The PDK used here is ASAP7 with modified .lib files: the timing, capacitance and power values were changed, while the .lef, .gds and wire RC files are unchanged. All results below are for the modified .lib, and differ from what the original PDK gives.

File: src/rtl/hps_img_loader.sv
// Loads the HPS source image into on-chip memory. Each 32-bit word pushed over a
// 4-phase req/ack handshake is split into four consecutive byte writes.
module hps_img_loader #(
    parameter int IMG_W  = 160,
    parameter int IMG_H  = 120,
    parameter int ADDR_W = 15
) (
    input  logic              clk,
    input  logic              reset,
    input  logic              hps_start,
    input  logic              hps_req,
    input  logic [31:0]       hps_wdata,
    output logic              hps_ack,
    output logic [ADDR_W-1:0] mem_addr,
    output logic [7:0]        mem_data,
    output logic              mem_wren,
    output logic              busy,
    output logic              frame_done,
    output logic              overrun,
    output logic [12:0]       word_count
);

    localparam logic [12:0] FRAME_WORDS = 13'(IMG_W * IMG_H / 4);

    localparam logic [2:0] S_IDLE     = 3'd0;
    localparam logic [2:0] S_WAIT_REQ = 3'd1;
    localparam logic [2:0] S_WRITE    = 3'd2;
    localparam logic [2:0] S_ACK      = 3'd3;
    localparam logic [2:0] S_DONE     = 3'd4;
    localparam logic [2:0] S_DONE_ACK = 3'd5;

    logic [1:0]        start_sync_q, req_sync_q;
    logic              start_prev_q;
    logic              start_edge, req_s;

    logic [2:0]        state_q, state_d;
    logic [1:0]        k_q, k_d;
    logic [31:0]       word_q, word_d;
    logic [12:0]       wc_q, wc_d;
    logic              busy_q, busy_d;
    logic              done_q, done_d;
    logic              ovr_q, ovr_d;
    logic              ack_q, ack_d;
    logic              wren_q, wren_d;
    logic [ADDR_W-1:0] addr_q, addr_d;
    logic [7:0]        data_q, data_d;

    assign start_edge = start_sync_q[1] & ~start_prev_q;
    assign req_s      = req_sync_q[1];

    always_ff @(posedge clk) begin
        if (reset) begin
            start_sync_q <= '0;
            req_sync_q   <= '0;
            start_prev_q <= 1'b0;
        end else begin
            start_sync_q <= {start_sync_q[0], hps_start};
            req_sync_q   <= {req_sync_q[0], hps_req};
            start_prev_q <= start_sync_q[1];
        end
    end

    always_comb begin
        state_d = state_q;
        k_d     = k_q;
        word_d  = word_q;
        wc_d    = wc_q;
        busy_d  = busy_q;
        done_d  = done_q;
        ovr_d   = ovr_q;
        ack_d   = 1'b0;
        wren_d  = 1'b0;
        addr_d  = '0;
        data_d  = '0;
        // A new start abandons whatever word is in flight, from any state.
        if (start_edge) begin
            state_d = S_WAIT_REQ;
            k_d     = 2'd0;
            wc_d    = '0;
            busy_d  = 1'b1;
            done_d  = 1'b0;
            ovr_d   = 1'b0;
        end else begin
            case (state_q)
                S_WAIT_REQ: begin
                    if (req_s) begin
                        word_d  = hps_wdata;
                        k_d     = 2'd0;
                        state_d = S_WRITE;
                    end
                end
                S_WRITE: begin
                    wren_d = 1'b1;
                    addr_d = ADDR_W'({wc_q, k_q});
                    data_d = word_q[8*k_q +: 8];
                    k_d    = k_q + 2'd1;
                    if (k_q == 2'd3) state_d = S_ACK;
                end
                S_ACK: begin
                    if (req_s) begin
                        ack_d = 1'b1;
                    end else begin
                        wc_d = wc_q + 13'd1;
                        if (wc_q == FRAME_WORDS - 13'd1) begin
                            state_d = S_DONE;
                            done_d  = 1'b1;
                            busy_d  = 1'b0;
                        end else begin
                            state_d = S_WAIT_REQ;
                        end
                    end
                end
                // Past the end of the frame words are still handshaked but discarded.
                S_DONE: begin
                    if (req_s) begin
                        ovr_d   = 1'b1;
                        state_d = S_DONE_ACK;
                    end
                end
                S_DONE_ACK: begin
                    if (req_s) ack_d = 1'b1;
                    else       state_d = S_DONE;
                end
                default: ;
            endcase
        end
    end

    always_ff @(posedge clk) begin
        if (reset) begin
            state_q <= S_IDLE;
            k_q     <= '0;
            wc_q    <= '0;
            busy_q  <= 1'b0;
            done_q  <= 1'b0;
            ovr_q   <= 1'b0;
            ack_q   <= 1'b0;
            wren_q  <= 1'b0;
            addr_q  <= '0;
            data_q  <= '0;
        end else begin
            state_q <= state_d;
            k_q     <= k_d;
            wc_q    <= wc_d;
            busy_q  <= busy_d;
            done_q  <= done_d;
            ovr_q   <= ovr_d;
            ack_q   <= ack_d;
            wren_q  <= wren_d;
            addr_q  <= addr_d;
            data_q  <= data_d;
        end
    end

    always_ff @(posedge clk) begin
        word_q <= word_d;
    end

    assign hps_ack    = ack_q;
    assign mem_addr   = addr_q;
    assign mem_data   = data_q;
    assign mem_wren   = wren_q;
    assign busy       = busy_q;
    assign frame_done = done_q;
    assign overrun    = ovr_q;
    assign word_count = wc_q;

endmodule

File: config.mk
export PLATFORM = asap7
export DESIGN_NAME = hps_img_loader
export DESIGN_NICKNAME = d
export VERILOG_FILES = /design/src/rtl/hps_img_loader.sv
export SDC_FILE = /design/constraint.sdc
export NUM_CORES = 1
export LEC_CHECK = 0
export CORE_MARGIN = 1
export CORE_UTILIZATION = 40
export CORNER = TC
export CTS_BUF_LIST = BUFx4_ASAP7_75t_R BUFx8_ASAP7_75t_R
export DETAILED_ROUTE_END_ITERATION = 10
export DONT_BUFFER_PORTS = 1
export PLACE_DENSITY = 0.69
export SETUP_SLACK_MARGIN = 5.0
export SLEW_MARGIN = 20
export SYNTH_ARGS = -nofsm -noshare
export SYNTH_HDL_FRONTEND = slang
export SYNTH_SLANG_ARGS = --single-unit
export TC_NLDM_LIB_FILES = /design/modified/asap7sc7p5t_AO_RVT_TT_nldm_211120.lib /design/modified/asap7sc7p5t_INVBUF_RVT_TT_nldm_220122.lib /design/modified/asap7sc7p5t_OA_RVT_TT_nldm_211120.lib /design/modified/asap7sc7p5t_SIMPLE_RVT_TT_nldm_211120.lib /design/modified/asap7sc7p5t_SEQ_RVT_TT_nldm_220123.lib
File: constraint.sdc
# times in ps, capacitances in fF
create_clock -name clk -period 565 [get_ports clk]
set_input_delay 141.25 -clock clk [delete_from_list [all_inputs] [get_ports clk]]
set_output_delay 141.25 -clock clk [all_outputs]
set_load 5 [all_outputs]
File: asap7_excerpts/config.mk
# From asap7/config.mk (excerpt)
# A value set with ?= is a default, which the design's own settings replace.
export DONT_USE_CELLS          = *x1p*_ASAP7* *xp*_ASAP7*
export DONT_USE_CELLS          += SDF* ICG*
export MIN_ROUTING_LAYER       ?= M2
export MIN_CLK_ROUTING_LAYER   ?= M4
export MAX_ROUTING_LAYER       ?= M7
File: asap7_excerpts/tech.lef
# From asap7/lef/asap7_tech_1x_201209.lef (excerpt)
LAYER M2
  TYPE ROUTING ;
  DIRECTION HORIZONTAL ;
  WIDTH 0.018 ;
  PITCH 0.045 0.036 ;
END M2
LAYER M3
  TYPE ROUTING ;
  DIRECTION VERTICAL ;
  PITCH 0.036 ;
  WIDTH 0.018 ;
END M3
LAYER M4
  TYPE ROUTING ;
  DIRECTION HORIZONTAL ;
  PITCH 0.048 ;
  WIDTH 0.024 ;
END M4
LAYER M5
  TYPE ROUTING ;
  DIRECTION VERTICAL ;
  PITCH 0.048 ;
  WIDTH 0.024 ;
END M5
LAYER M6
  TYPE ROUTING ;
  DIRECTION HORIZONTAL ;
  PITCH 0.064 ;
  WIDTH 0.032 ;
END M6
LAYER M7
  TYPE ROUTING ;
  DIRECTION VERTICAL ;
  PITCH 0.064 ;
  WIDTH 0.032 ;
  TYPE ROUTING ;
  DIRECTION VERTICAL ;
END M7
# From asap7/lef/asap7sc7p5t_28_R_1x_220121a.lef (excerpt)
SITE asap7sc7p5t
  CLASS CORE ;
  SIZE 0.054 BY 0.270 ;
END asap7sc7p5t
File: asap7_excerpts/setRC.tcl
# From asap7/setRC.tcl (excerpt)
# kohm/um and fF/um, for estimates until the routed wires are extracted.
set_layer_rc -layer M2 -resistance 4.62311E-02 -capacitance 1.84542E-01
set_layer_rc -layer M3 -resistance 3.63251E-02 -capacitance 1.53955E-01
set_layer_rc -layer M4 -resistance 2.03083E-02 -capacitance 1.89434E-01
set_layer_rc -layer M5 -resistance 1.93005E-02 -capacitance 1.71593E-01
set_layer_rc -layer M6 -resistance 1.18619E-02 -capacitance 1.76146E-01
set_layer_rc -layer M7 -resistance 1.25311E-02 -capacitance 1.47030E-01
set_wire_rc -signal -resistance 3.23151E-02 -capacitance 1.73323E-01
set_wire_rc -clock -resistance 5.13971E-02 -capacitance 1.44549E-01
File: asap7_excerpts/modified/cells.lib
/* modified .lib: these are not the original PDK's values */
/* Excerpt of the modified library that the flow read. It holds, for a selection of cell families,
   the type with the most total area after synthesis. Some cells of the worst setup path after
   layout are included. Delay tables are given for some arcs of that path, cut to the rows and
   columns near its slews and loads. Where several tables fit an arc's edges, the slowest sets its
   delay; tables that set no delay on this path are left out. The other tables are samples, cut to
   their first index points. Units and nominal conditions, the same in each file, are given once.
   Everything else is left out. */
/* /design/modified/asap7sc7p5t_AO_RVT_TT_nldm_211120.lib (modified) */
library (asap7sc7p5t_AO_RVT_TT_nldm_211120) {
  delay_model : table_lookup;
  capacitive_load_unit (1,ff);
  leakage_power_unit : "1pW";
  time_unit : "1ps";
  voltage_unit : "1V";
  nom_voltage : 0.7;
  lu_table_template (delay_template_7x7_x1) {
    variable_1 : input_net_transition;
    variable_2 : total_output_net_capacitance;
  }
  power_lut_template (power_template_7x7_x1) {
    variable_1 : input_transition_time;
    variable_2 : total_output_net_capacitance;
  }
  cell (AO21x1_ASAP7_75t_R) {
    area : 0.08748;
    leakage_power () {
      value : 239.026;
    }
    pin (Y) {
      direction : output;
      function : "(A1 * A2) + (B)";
      max_capacitance : 46.08;
      timing () {
        related_pin : "B";
        timing_sense : positive_unate;
        timing_type : combinational;
        when : "(!A1 * A2)";
        cell_fall (delay_template_7x7_x1) {
          index_1 ("10, 20, 40");
          index_2 ("0.72, 1.44");
          values ( \
            "18.0879, 20.5901", \
            "20.1863, 22.6719", \
            "23.7322, 26.3016" \
          );
        }
      }
      internal_power () {
        related_pin : "B";
        when : "(!A1 * !A2)";
        rise_power (power_template_7x7_x1) {
          index_1 ("5, 10");
          index_2 ("0.72, 1.44, 2.88");
          values ( \
            "0.102083, 0.106177, 0.109529", \
            "0.0978811, 0.101744, 0.10522" \
          );
        }
      }
    }
    pin (A1) {
      direction : input;
      capacitance : 0.394778;
      rise_capacitance : 0.394778;
      fall_capacitance : 0.38871;
    }
    pin (A2) {
      direction : input;
      capacitance : 0.404714;
      rise_capacitance : 0.404714;
      fall_capacitance : 0.404423;
    }
    pin (B) {
      direction : input;
      capacitance : 0.405223;
      rise_capacitance : 0.400802;
      fall_capacitance : 0.405223;
    }
  }
}
/* /design/modified/asap7sc7p5t_INVBUF_RVT_TT_nldm_220122.lib (modified) */
library (asap7sc7p5t_INVBUF_RVT_TT_nldm_211120) {
  lu_table_template (delay_template_7x7_x1) {
    variable_1 : input_net_transition;
    variable_2 : total_output_net_capacitance;
  }
  power_lut_template (power_template_7x7_x1) {
    variable_1 : input_transition_time;
    variable_2 : total_output_net_capacitance;
  }
  cell (BUFx2_ASAP7_75t_R) {
    area : 0.0729;
    leakage_power () {
      value : 178.718;
    }
    pin (Y) {
      direction : output;
      function : "A";
      max_capacitance : 92.16;
      internal_power () {
        related_pin : "A";
        rise_power (power_template_7x7_x1) {
          index_1 ("5, 10");
          index_2 ("1.44, 2.88, 5.76");
          values ( \
            "0.213765, 0.223988, 0.233219", \
            "0.209282, 0.218656, 0.22911" \
          );
        }
      }
    }
    pin (A) {
      direction : input;
      capacitance : 0.523593;
      rise_capacitance : 0.523593;
      fall_capacitance : 0.523545;
    }
  }
  cell (BUFx3_ASAP7_75t_R) {
    area : 0.08748;
    pin (Y) {
      direction : output;
      function : "A";
      max_capacitance : 92.16;
      timing () {
        related_pin : "A";
        timing_sense : positive_unate;
        timing_type : combinational;
        cell_rise (delay_template_7x7_x1) {
          index_1 ("80, 160, 320");
          index_2 ("5.76, 11.52, 23.04");
          values ( \
            "28.4818, 34.1731, 45.2462", \
            "35.5422, 41.2464, 52.2814", \
            "44.6965, 50.5755, 61.5352" \
          );
        }
      }
    }
    pin (A) {
      direction : input;
      capacitance : 0.616998;
      rise_capacitance : 0.616998;
      fall_capacitance : 0.616975;
    }
  }
  cell (INVx1_ASAP7_75t_R) {
    area : 0.04374;
    leakage_power () {
      value : 58.8326;
    }
    pin (Y) {
      direction : output;
      function : "!A";
      max_capacitance : 46.08;
      timing () {
        related_pin : "A";
        timing_sense : negative_unate;
        timing_type : combinational;
        cell_rise (delay_template_7x7_x1) {
          index_1 ("20, 40");
          index_2 ("2.88, 5.76, 11.52");
          values ( \
            "19.4714, 29.8609, 50.6385", \
            "25.9772, 36.7649, 57.512" \
          );
        }
      }
    }
    pin (A) {
      direction : input;
      capacitance : 0.526939;
      rise_capacitance : 0.526939;
      fall_capacitance : 0.5267;
    }
  }
}
/* /design/modified/asap7sc7p5t_OA_RVT_TT_nldm_211120.lib (modified) */
library (asap7sc7p5t_OA_RVT_TT_nldm_211120) {
  lu_table_template (delay_template_7x7_x1) {
    variable_1 : input_net_transition;
    variable_2 : total_output_net_capacitance;
  }
  cell (OA211x2_ASAP7_75t_R) {
    area : 0.11664;
    leakage_power () {
      value : 247.176;
    }
    pin (Y) {
      direction : output;
      function : "(A1 * B * C) + (A2 * B * C)";
      max_capacitance : 92.16;
      timing () {
        related_pin : "A1";
        timing_sense : positive_unate;
        timing_type : combinational;
        cell_rise (delay_template_7x7_x1) {
          index_1 ("5, 10, 20");
          index_2 ("1.44, 2.88, 5.76");
          values ( \
            "15.89, 18.4188, 22.6409", \
            "16.7411, 19.2731, 23.4902", \
            "18.6106, 21.1334, 25.3381" \
          );
        }
      }
    }
    pin (A1) {
      direction : input;
      capacitance : 0.351426;
      rise_capacitance : 0.347849;
      fall_capacitance : 0.351426;
    }
    pin (A2) {
      direction : input;
      capacitance : 0.372174;
      rise_capacitance : 0.371989;
      fall_capacitance : 0.372174;
    }
    pin (B) {
      direction : input;
      capacitance : 0.283545;
      rise_capacitance : 0.283545;
      fall_capacitance : 0.279035;
    }
    pin (C) {
      direction : input;
      capacitance : 0.291207;
      rise_capacitance : 0.291207;
      fall_capacitance : 0.285016;
    }
  }
}
/* /design/modified/asap7sc7p5t_SIMPLE_RVT_TT_nldm_211120.lib (modified) */
library (asap7sc7p5t_SIMPLE_RVT_TT_nldm_211120) {
  lu_table_template (delay_template_7x7_x1) {
    variable_1 : input_net_transition;
    variable_2 : total_output_net_capacitance;
  }
  cell (AND2x2_ASAP7_75t_R) {
    area : 0.08748;
    leakage_power () {
      value : 160.271;
    }
    pin (Y) {
      direction : output;
      function : "(A * B)";
      max_capacitance : 92.16;
    }
    pin (A) {
      direction : input;
      capacitance : 0.468826;
      rise_capacitance : 0.468826;
      fall_capacitance : 0.456;
    }
    pin (B) {
      direction : input;
      capacitance : 0.510532;
      rise_capacitance : 0.510244;
      fall_capacitance : 0.510532;
    }
  }
  cell (AND5x1_ASAP7_75t_R) {
    area : 0.11664;
    pin (Y) {
      direction : output;
      function : "(A * B * C * D * E)";
      max_capacitance : 368.64;
      timing () {
        related_pin : "B";
        timing_sense : positive_unate;
        timing_type : combinational;
        cell_rise (delay_template_7x7_x1) {
          index_1 ("20, 40");
          index_2 ("11.52, 23.04, 46.08");
          values ( \
            "47.9311, 73.9718, 125.752", \
            "50.4676, 76.5048, 128.31" \
          );
        }
      }
    }
    pin (A) {
      direction : input;
      capacitance : 0.49999;
      rise_capacitance : 0.498137;
      fall_capacitance : 0.49999;
    }
    pin (B) {
      direction : input;
      capacitance : 0.453632;
      rise_capacitance : 0.453632;
      fall_capacitance : 0.443271;
    }
    pin (C) {
      direction : input;
      capacitance : 0.452732;
      rise_capacitance : 0.452732;
      fall_capacitance : 0.441239;
    }
    pin (D) {
      direction : input;
      capacitance : 0.454128;
      rise_capacitance : 0.454128;
      fall_capacitance : 0.441609;
    }
    pin (E) {
      direction : input;
      capacitance : 0.489873;
      rise_capacitance : 0.489873;
      fall_capacitance : 0.476382;
    }
  }
  cell (NAND2x1_ASAP7_75t_R) {
    area : 0.08748;
    leakage_power () {
      value : 206.192;
    }
    pin (Y) {
      direction : output;
      function : "(!A) + (!B)";
      max_capacitance : 46.08;
      timing () {
        related_pin : "A";
        timing_sense : negative_unate;
        timing_type : combinational;
        cell_rise (delay_template_7x7_x1) {
          index_1 ("5, 10");
          index_2 ("0.72, 1.44");
          values ( \
            "10.5846, 13.6081", \
            "12.3343, 15.4571" \
          );
        }
      }
    }
    pin (A) {
      direction : input;
      capacitance : 0.92087;
      rise_capacitance : 0.92087;
      fall_capacitance : 0.887193;
    }
    pin (B) {
      direction : input;
      capacitance : 0.921008;
      rise_capacitance : 0.919624;
      fall_capacitance : 0.921008;
    }
  }
  cell (NOR2x1_ASAP7_75t_R) {
    area : 0.08748;
    leakage_power () {
      value : 105.04;
    }
    pin (Y) {
      direction : output;
      function : "(!A * !B)";
      max_capacitance : 46.08;
      timing () {
        related_pin : "B";
        timing_sense : negative_unate;
        timing_type : combinational;
        cell_fall (delay_template_7x7_x1) {
          index_1 ("40, 80");
          index_2 ("0.72, 1.44, 2.88");
          values ( \
            "12.8338, 16.4425, 22.0116", \
            "16.9583, 21.8068, 29.4877" \
          );
        }
      }
    }
    pin (A) {
      direction : input;
      capacitance : 1.0314;
      rise_capacitance : 0.992655;
      fall_capacitance : 1.0314;
    }
    pin (B) {
      direction : input;
      capacitance : 1.0477;
      rise_capacitance : 1.0477;
      fall_capacitance : 1.04515;
    }
  }
  cell (OR3x1_ASAP7_75t_R) {
    area : 0.08748;
    leakage_power () {
      value : 140.277;
    }
    pin (Y) {
      direction : output;
      function : "(A) + (B) + (C)";
      max_capacitance : 46.08;
      timing () {
        related_pin : "A";
        timing_sense : positive_unate;
        timing_type : combinational;
        cell_rise (delay_template_7x7_x1) {
          index_1 ("5, 10");
          index_2 ("0.72, 1.44");
          values ( \
            "14.103, 17.3469", \
            "15.8792, 19.117" \
          );
        }
      }
    }
    pin (A) {
      direction : input;
      capacitance : 0.615169;
      rise_capacitance : 0.615169;
      fall_capacitance : 0.612988;
    }
    pin (B) {
      direction : input;
      capacitance : 0.575184;
      rise_capacitance : 0.563413;
      fall_capacitance : 0.575184;
    }
    pin (C) {
      direction : input;
      capacitance : 0.575482;
      rise_capacitance : 0.562612;
      fall_capacitance : 0.575482;
    }
  }
  cell (XNOR2x2_ASAP7_75t_R) {
    area : 0.16038;
    leakage_power () {
      value : 248.364;
    }
    pin (Y) {
      direction : output;
      function : "(A * B) + (!A * !B)";
      max_capacitance : 92.16;
      timing () {
        related_pin : "A";
        timing_sense : positive_unate;
        timing_type : combinational;
        when : "B";
        cell_rise (delay_template_7x7_x1) {
          index_1 ("5, 10, 20");
          index_2 ("1.44, 2.88, 5.76");
          values ( \
            "13.8533, 16.1913, 20.2063", \
            "14.5838, 16.9214, 20.9372", \
            "16.006, 18.3359, 22.3367" \
          );
        }
      }
    }
    pin (A) {
      direction : input;
      capacitance : 0.865663;
      rise_capacitance : 0.86187;
      fall_capacitance : 0.865663;
    }
    pin (B) {
      direction : input;
      capacitance : 0.83691;
      rise_capacitance : 0.83691;
      fall_capacitance : 0.743835;
    }
  }
}
/* /design/modified/asap7sc7p5t_SEQ_RVT_TT_nldm_220123.lib (modified) */
library (asap7sc7p5t_SEQ_RVT_TT_nldm_220123) {
  lu_table_template (delay_template_7x7) {
    variable_1 : input_net_transition;
    variable_2 : total_output_net_capacitance;
  }
  power_lut_template (passive_power_template_7x1) {
    variable_1 : input_transition_time;
  }
  cell (DFFHQNx1_ASAP7_75t_R) {
    area : 0.2916;
    leakage_power () {
      value : 287.171;
    }
    pin (QN) {
      direction : output;
      function : "IQN";
      max_capacitance : 46.08;
      timing () {
        related_pin : "CLK";
        timing_sense : non_unate;
        timing_type : rising_edge;
        cell_fall (delay_template_7x7) {
          index_1 ("10, 20");
          index_2 ("2.88, 5.76, 11.52");
          values ( \
            "36.4099, 43.8659, 56.2418", \
            "38.3726, 45.8305, 58.2107" \
          );
        }
      }
    }
    pin (CLK) {
      direction : input;
      capacitance : 0.375041;
      rise_capacitance : 0.374829;
      fall_capacitance : 0.375041;
      internal_power () {
        when : "(!D * !QN)";
        fall_power (passive_power_template_7x1) {
          index_1 ("5, 10");
          values ( \
            "0.682866, 0.678782" \
          );
        }
      }
    }
    pin (D) {
      direction : input;
      capacitance : 0.441469;
      rise_capacitance : 0.441469;
      fall_capacitance : 0.439008;
    }
    ff (IQN,IQNN) {
      clocked_on : "CLK";
      next_state : "!D";
    }
  }
}
Results with the modified .lib:
; Word-level counts from Yosys, hierarchy flattened
; Index checks and enable logic that the tools add are counted.
[op_classes]
reduce_logical = 17
n_bitwise = 6
addsub = 2
shift = 1
muxes = 16
n_eq_ne = 18
[ops]
columns = operator, count
row1 = $shiftx A32 B6 Y8, 1
row2 = $mux W3, 6
row3 = $ne A3 B3 Y1 const B, 5
row4 = $pmux W3 S5, 1
row5 = $add A13 B1 Y13 const B, 1
row6 = $eq A13 B13 Y1 const B, 1
row7 = $reduce_and A6 Y1, 2
row8 = $ne A2 B2 Y1 const B, 5
row9 = $reduce_and A3 Y1, 3
row10 = $mux W1, 7
row11 = $eq A3 B2 Y1 const B, 2
row12 = $eq A3 B3 Y1 const B, 2
row13 = $reduce_and A2 Y1, 3
row14 = $reduce_bool A2 Y1, 3
row15 = $reduce_bool A6 Y1, 1
row16 = $reduce_or A3 Y1, 2
row17 = $not A1 Y1, 5
row18 = $reduce_bool A5 Y1, 1
row19 = $pmux W2 S2, 1
row20 = $reduce_or A2 Y1, 2
row21 = $eq A3 B1 Y1 const B, 1
row22 = $add A2 B1 Y2 const B, 1
row23 = $eq A2 B2 Y1 const B, 1
row24 = $mux W2, 1
row25 = 2 further kinds, 2
[word_totals]
ff_bits = 83
in_bits = 36
out_inout_bits = 41

; Logic depth before layout (Yosys ltp)
[depth]
word_depth = 5
mapped_depth = 8
depth_no_buf = 5

; Least setup slack after synthesis
; Ideal clock, no wire load.
[synth_timing]
path_kind = input to register
startpoint = in reset
endpoint = reg data_q[3] (netlist: mem_data[3])
arrival_ps = 240.9
setup_ps = 6.4
setup_slack_ps = 317.7
required_ps = 558.6
n_path_buf = 3
path_stages = 6
cell_sequence = BUFx2 -> AOI21x1 -> AND4x1 -> BUFx2 -> OA21x2 -> BUFx2
[synth_between]
elab_chain_len = 1
[synth_lines]
columns = element, line_no
row1 = from (decl), 9  ; input logic reset,
row2 = $reduce_or A3 Y1 (no source line), -
row3 = to (signal assigned), 151  ; data_q <= data_d;
row4 = to (decl), 46  ; logic [7:0] data_q, data_d;
; Every way passes these cells.
; A chain may end at the register's enable or synchronous reset.

; Worst setup path in the final report
[layout_timing]
startpoint = reg state_q[0]
endpoint = reg word_q[13]
[layout_between]
elab_chain_len = 2
[layout_lines]
columns = element, line_no
row1 = from (decl), 36  ; logic [2:0] state_q, state_d;
row2 = from (signal assigned), 142  ; state_q <= state_d;
row3 = $eq A3 B1 Y1, 84  ; case (state_q)
row4 = $reduce_and A3 Y1 (no source line), -
row5 = to (signal assigned), 156  ; word_q <= word_d;
row6 = to (decl), 38  ; logic [31:0] word_q, word_d;
; Every way passes these cells.

; Cells and area after synthesis, for the excerpt's cell types
[synth_cell_usage]
columns = cell_type, count, total_area_um2
row1 = DFFHQNx1, 83, 24.203
row2 = BUFx2, 65, 4.738
row3 = AO21x1, 36, 3.149
row4 = NOR2x1, 35, 3.062
row5 = INVx1, 64, 2.799
row6 = NAND2x1, 25, 2.187
row7 = AND2x2, 24, 2.100
row8 = OA211x2, 17, 1.983
row9 = XNOR2x2, 5, 0.802
row10 = OR3x1, 9, 0.787
row11 = AND5x1, 3, 0.350
row12 = BUFx3, 1, 0.087
row13 = types not in the excerpt (14), 50, 5.336
row14 = all cells, 417, 51.584

; Slew, load and delay along the final worst setup path
; Loads are pin plus wire capacitance. Wire resistance can move a delay away from a plain table lookup.
[layout_path_start]
path_kind = register to register
launch_clk_at_ps = 44.3
[layout_path_arcs]
columns = cell_type, arc, edges, input_wire_delay_ps, input_slew_ps, output_load_fF, arc_delay_ps
row1 = DFFHQNx1, CLK->QN, rise->fall, 0.0, 17.1, 6.21, 45.9
row2 = INVx1, A->Y, fall->rise, 0.6, 34.9, 3.87, 27.8
row3 = AND5x1, B->Y, rise->rise, 0.2, 38.1, 36.04, 98.8
row4 = BUFx3, A->Y, rise->rise, 10.9, 201.0, 17.93, 47.9
row5 = NOR2x1, B->Y, rise->fall, 4.5, 47.3, 0.52, 12.5
row6 = AO21x1, B->Y, fall->fall, 0.1, 12.4, 0.64, 18.3
[layout_capture]
arrival_ps = 311.7
required_ps = 607.2
setup_slack_ps = 295.4

Results with the modified .lib:
==> flow_metrics.env <==
export IMPL_status="complete, no violations"
export IMPL_sw_frac_of_total_pct=21.11
export IMPL_wl_m2_um=346
export IMPL_max_slew_worst_pin_slew_ps=201.3
export IMPL_dp_slack_ps=258.0
export IMPL_cts_htree_levels=3
export IMPL_dp_hpwl_um=584
export IMPL_maxSlewViolCount=0
export IMPL_tns_ps=0
export IMPL_relSlewSlack_pct=37.10
export IMPL_seq_area_um2=24.20
export IMPL_die_area_um2=178.4
export IMPL_drt_wl_total_um=821
export IMPL_die_x_um=13.36
export IMPL_ys_top_cells_by_count="DFFHQNx1 (83), BUFx2 (65), INVx1 (64), AO21x1 (36), NOR2x1 (35)"
export IMPL_m3_length_um=324
export IMPL_period_share_pct=47.71
export IMPL_num_vias=2837
export IMPL_switchingPower_uw=80.93
export IMPL_detail_route_wl_per_cell_um=1.824
export IMPL_placed_area_um2=49.24
export IMPL_r2r_slack_ps=295
export IMPL_slowest_stage="AND5x1"
export IMPL_utilization_pct=40.63
export IMPL_ys_ff_latch=83
export IMPL_p_per_area_nw_per_um2=7551
export IMPL_clkSinkCount=83
export IMPL_rsz0062_at_grt="no"
export IMPL_cpPeakStageDelay_ps=99
export IMPL_dr_max_layer_used="M5"
export IMPL_synthToLayoutAreaGrowth_pct=-1.583
export IMPL_initial_core_util_pct=41.29
export IMPL_finClkSkew_ps=2.954
export IMPL_port_buffers=0
export IMPL_yosys_warnings=1
export IMPL_wl_m4_um=82
export IMPL_die_height_um=13.36
export IMPL_grt_overflow_total=0
export IMPL_track_usage_pct=5.884
export IMPL_drtPass1Iterations=4
export IMPL_worstReg2RegEnd="word_q[13]"
export IMPL_synth_async_reset_ratio_pct=0
export IMPL_final_area_um2=50.77
export IMPL_n_fill_cell=632
export IMPL_synth_flop_cell="DFFHQNx1"
export IMPL_min_path_cells=1
export IMPL_required_ps=607
export IMPL_drtIter0Drc=102
export IMPL_setup_slack_ps=295.4
export IMPL_cts_clk_slew_worst_paths_ps=17
export IMPL_cts_setup_buffers=0
export IMPL_finalNetCount=399
export IMPL_start_kind="register"
export IMPL_synth_largest_area_cell="DFFHQNx1"
export IMPL_p_leak_uw=0.06036
export IMPL_finalSetupViolCount=0
export IMPL_critPathCaptureType="register"
export IMPL_viasPerCell=6.304
export IMPL_final_antenna_net_count=0
export IMPL_internal_power_uw=302.4
export IMPL_syn_instance_count=417
export IMPL_pwr_share_comb_pct=9.7
export IMPL_grt_pass1_vias=2732
export IMPL_cp_arrival_ps=312
export IMPL_p_seq_share_pct=65.3
export IMPL_worstSkewPairLatency_ps=44
export IMPL_ctsRootBufferMaster="BUFx4"
export IMPL_synth_top_cell_area_share_pct=46.92
export IMPL_critPathKind="register to register"
export IMPL_hold_viol_final=0
export IMPL_syn_area_per_cell_um2=0.1237
export IMPL_ys_seq_area_share_pct=46.92
export IMPL_r2r_start="state_q[0]"
export IMPL_synth_cell_types=26
export IMPL_min_to="start_sync_q[1]"
export IMPL_cts_resized_gates=0
export IMPL_crit_family="simple AND/OR/NAND/NOR gates"
export IMPL_ioPinCount=77
export IMPL_synthTopCellsByArea="DFFHQNx1 (47%), BUFx2 (9.2%), AO21x1 (6.1%)"
export IMPL_core_area_um2=124.9
export IMPL_grt_max_degree=44
export IMPL_cts_tree="done"
export IMPL_drc_errors=0
export IMPL_crit_start="state_q[0]"
export IMPL_ir_drop_uv=3295
export IMPL_cap_violations=0
export IMPL_synthesis_nets=453
export IMPL_r2r_cells=5
export IMPL_globalplace_congestion=0.4959
export IMPL_critPathMaxFanout=43
export IMPL_grt_pass1_wl_um=1305
export IMPL_holdCritPathClass="register to register"
export IMPL_multi_input_area_um2=19.68
export IMPL_p_clk_share_pct=25.0
export IMPL_drive_above_1_share_pct=21.74
export IMPL_max_freq_mhz=3709
export IMPL_synth_cell_area_um2=51.58
export IMPL_path_buf_inv=2
export IMPL_final_min_clock_period_ps=269.6
export IMPL_worstHoldStart="start_sync_q[0]"
export IMPL_fp_row_count=41
export IMPL_path_cells="INVx1 > AND5x1 > BUFx3 > NOR2x1 > AO21x1"
export IMPL_antenna_cells=0
export IMPL_synth_most_common_cell="DFFHQNx1"
export IMPL_clockBufferDepth=2
export IMPL_cts_buffers=9
export IMPL_cts_hold_repair_buffers=0
per-stage QoR:
stage,hold WS [ps],cells,total power (µW)
CTS,29.82,450,385.8
floorplan,29.57,417,309.6
finish,29.46,450,383.4
global placement,29.63,434,294.5
detailed placement,29.93,434,294.8
global route,30.54,450,394.3
power groups by stage:
stage	clock network, µW	registers (µW)	logic (µW)
after floorplan	0	255	54.6
after global placement	0	258	36.9
after detailed placement	0	258	37.2
after CTS	97.8	251	37.4
after global routing	103	251	40.0
final	95.8	250	37.4
layout by cell type, fill, tap and decap left out:
master	count
AND2x2	24
AND3x1	8
AND3x2	1
AND4x1	5
AND5x1	3
AO21x1	36
AO22x1	1
AO32x1	2
AOI211x1	1
AOI21x1	2
BUFx3	1
BUFx4	9
DFFHQNx1	83
INVx1	64
INVx2	1
INVx3	2
INVx4	2
INVx5	3
NAND2x1	25
NOR2x1	35
NOR3x1	1
OA211x2	17
OA21x2	14
OAI21x1	5
OR3x1	9
OR4x1	6
OR5x1	2
XNOR2x2	5
XOR2x2	1
worst max-delay path by stage:
stage	endpoint	slack (ps)	cells past startpoint
global route	word_q[7]	283	5
global placement	k_q[1]	263	4
CTS	word_count[1]	295	1
detailed placement	k_q[1]	258	4
finish	word_q[13]	295	5
floorplan	mem_data[3]	318	6
layout make-up:
cell class | count | share of cell area [%]
sequential | 83 | 47.67
multi-input combinational | 203 | 38.77
inverter | 65 | 5.658
tap | 82 | 4.710
clock buffer | 9 | 1.809
clock inverter | 7 | 1.206
timing repair buffer | 1 | 0.1723
cell families (layout without fill, tap and decap cells):
kind of cell / Yosys count / count (layout) / synth area share [%]
AOI/OAI and AO/OA: 78 / 78 / 15.35
xor gates and xnor gates: 6 / 6 / 1.865
buffers and inverters: 131 / 82 / 14.92
DFF: 83 / 83 / 46.92
and+or+nand+nor: 119 / 119 / 20.94
sequential cells by signal, summed over array words and instances, names as in the netlist:
name	count
busy	1
mem_addr	15
state_q	3
req_sync_q	2
start_sync_q	2
start_prev_q	1
hps_ack	1
word_count	13
overrun	1
mem_wren	1
frame_done	1
k_q	2
mem_data	8
word_q	32
routing by layer:
layer,track usage (%),vias up
M3,9.379,148
M4,2.819,63
M6,0,0
M1,-,1172
M5,4.290,0
M2,13.09,1454
M7,0,-
(Power assumes the default switching activity.)
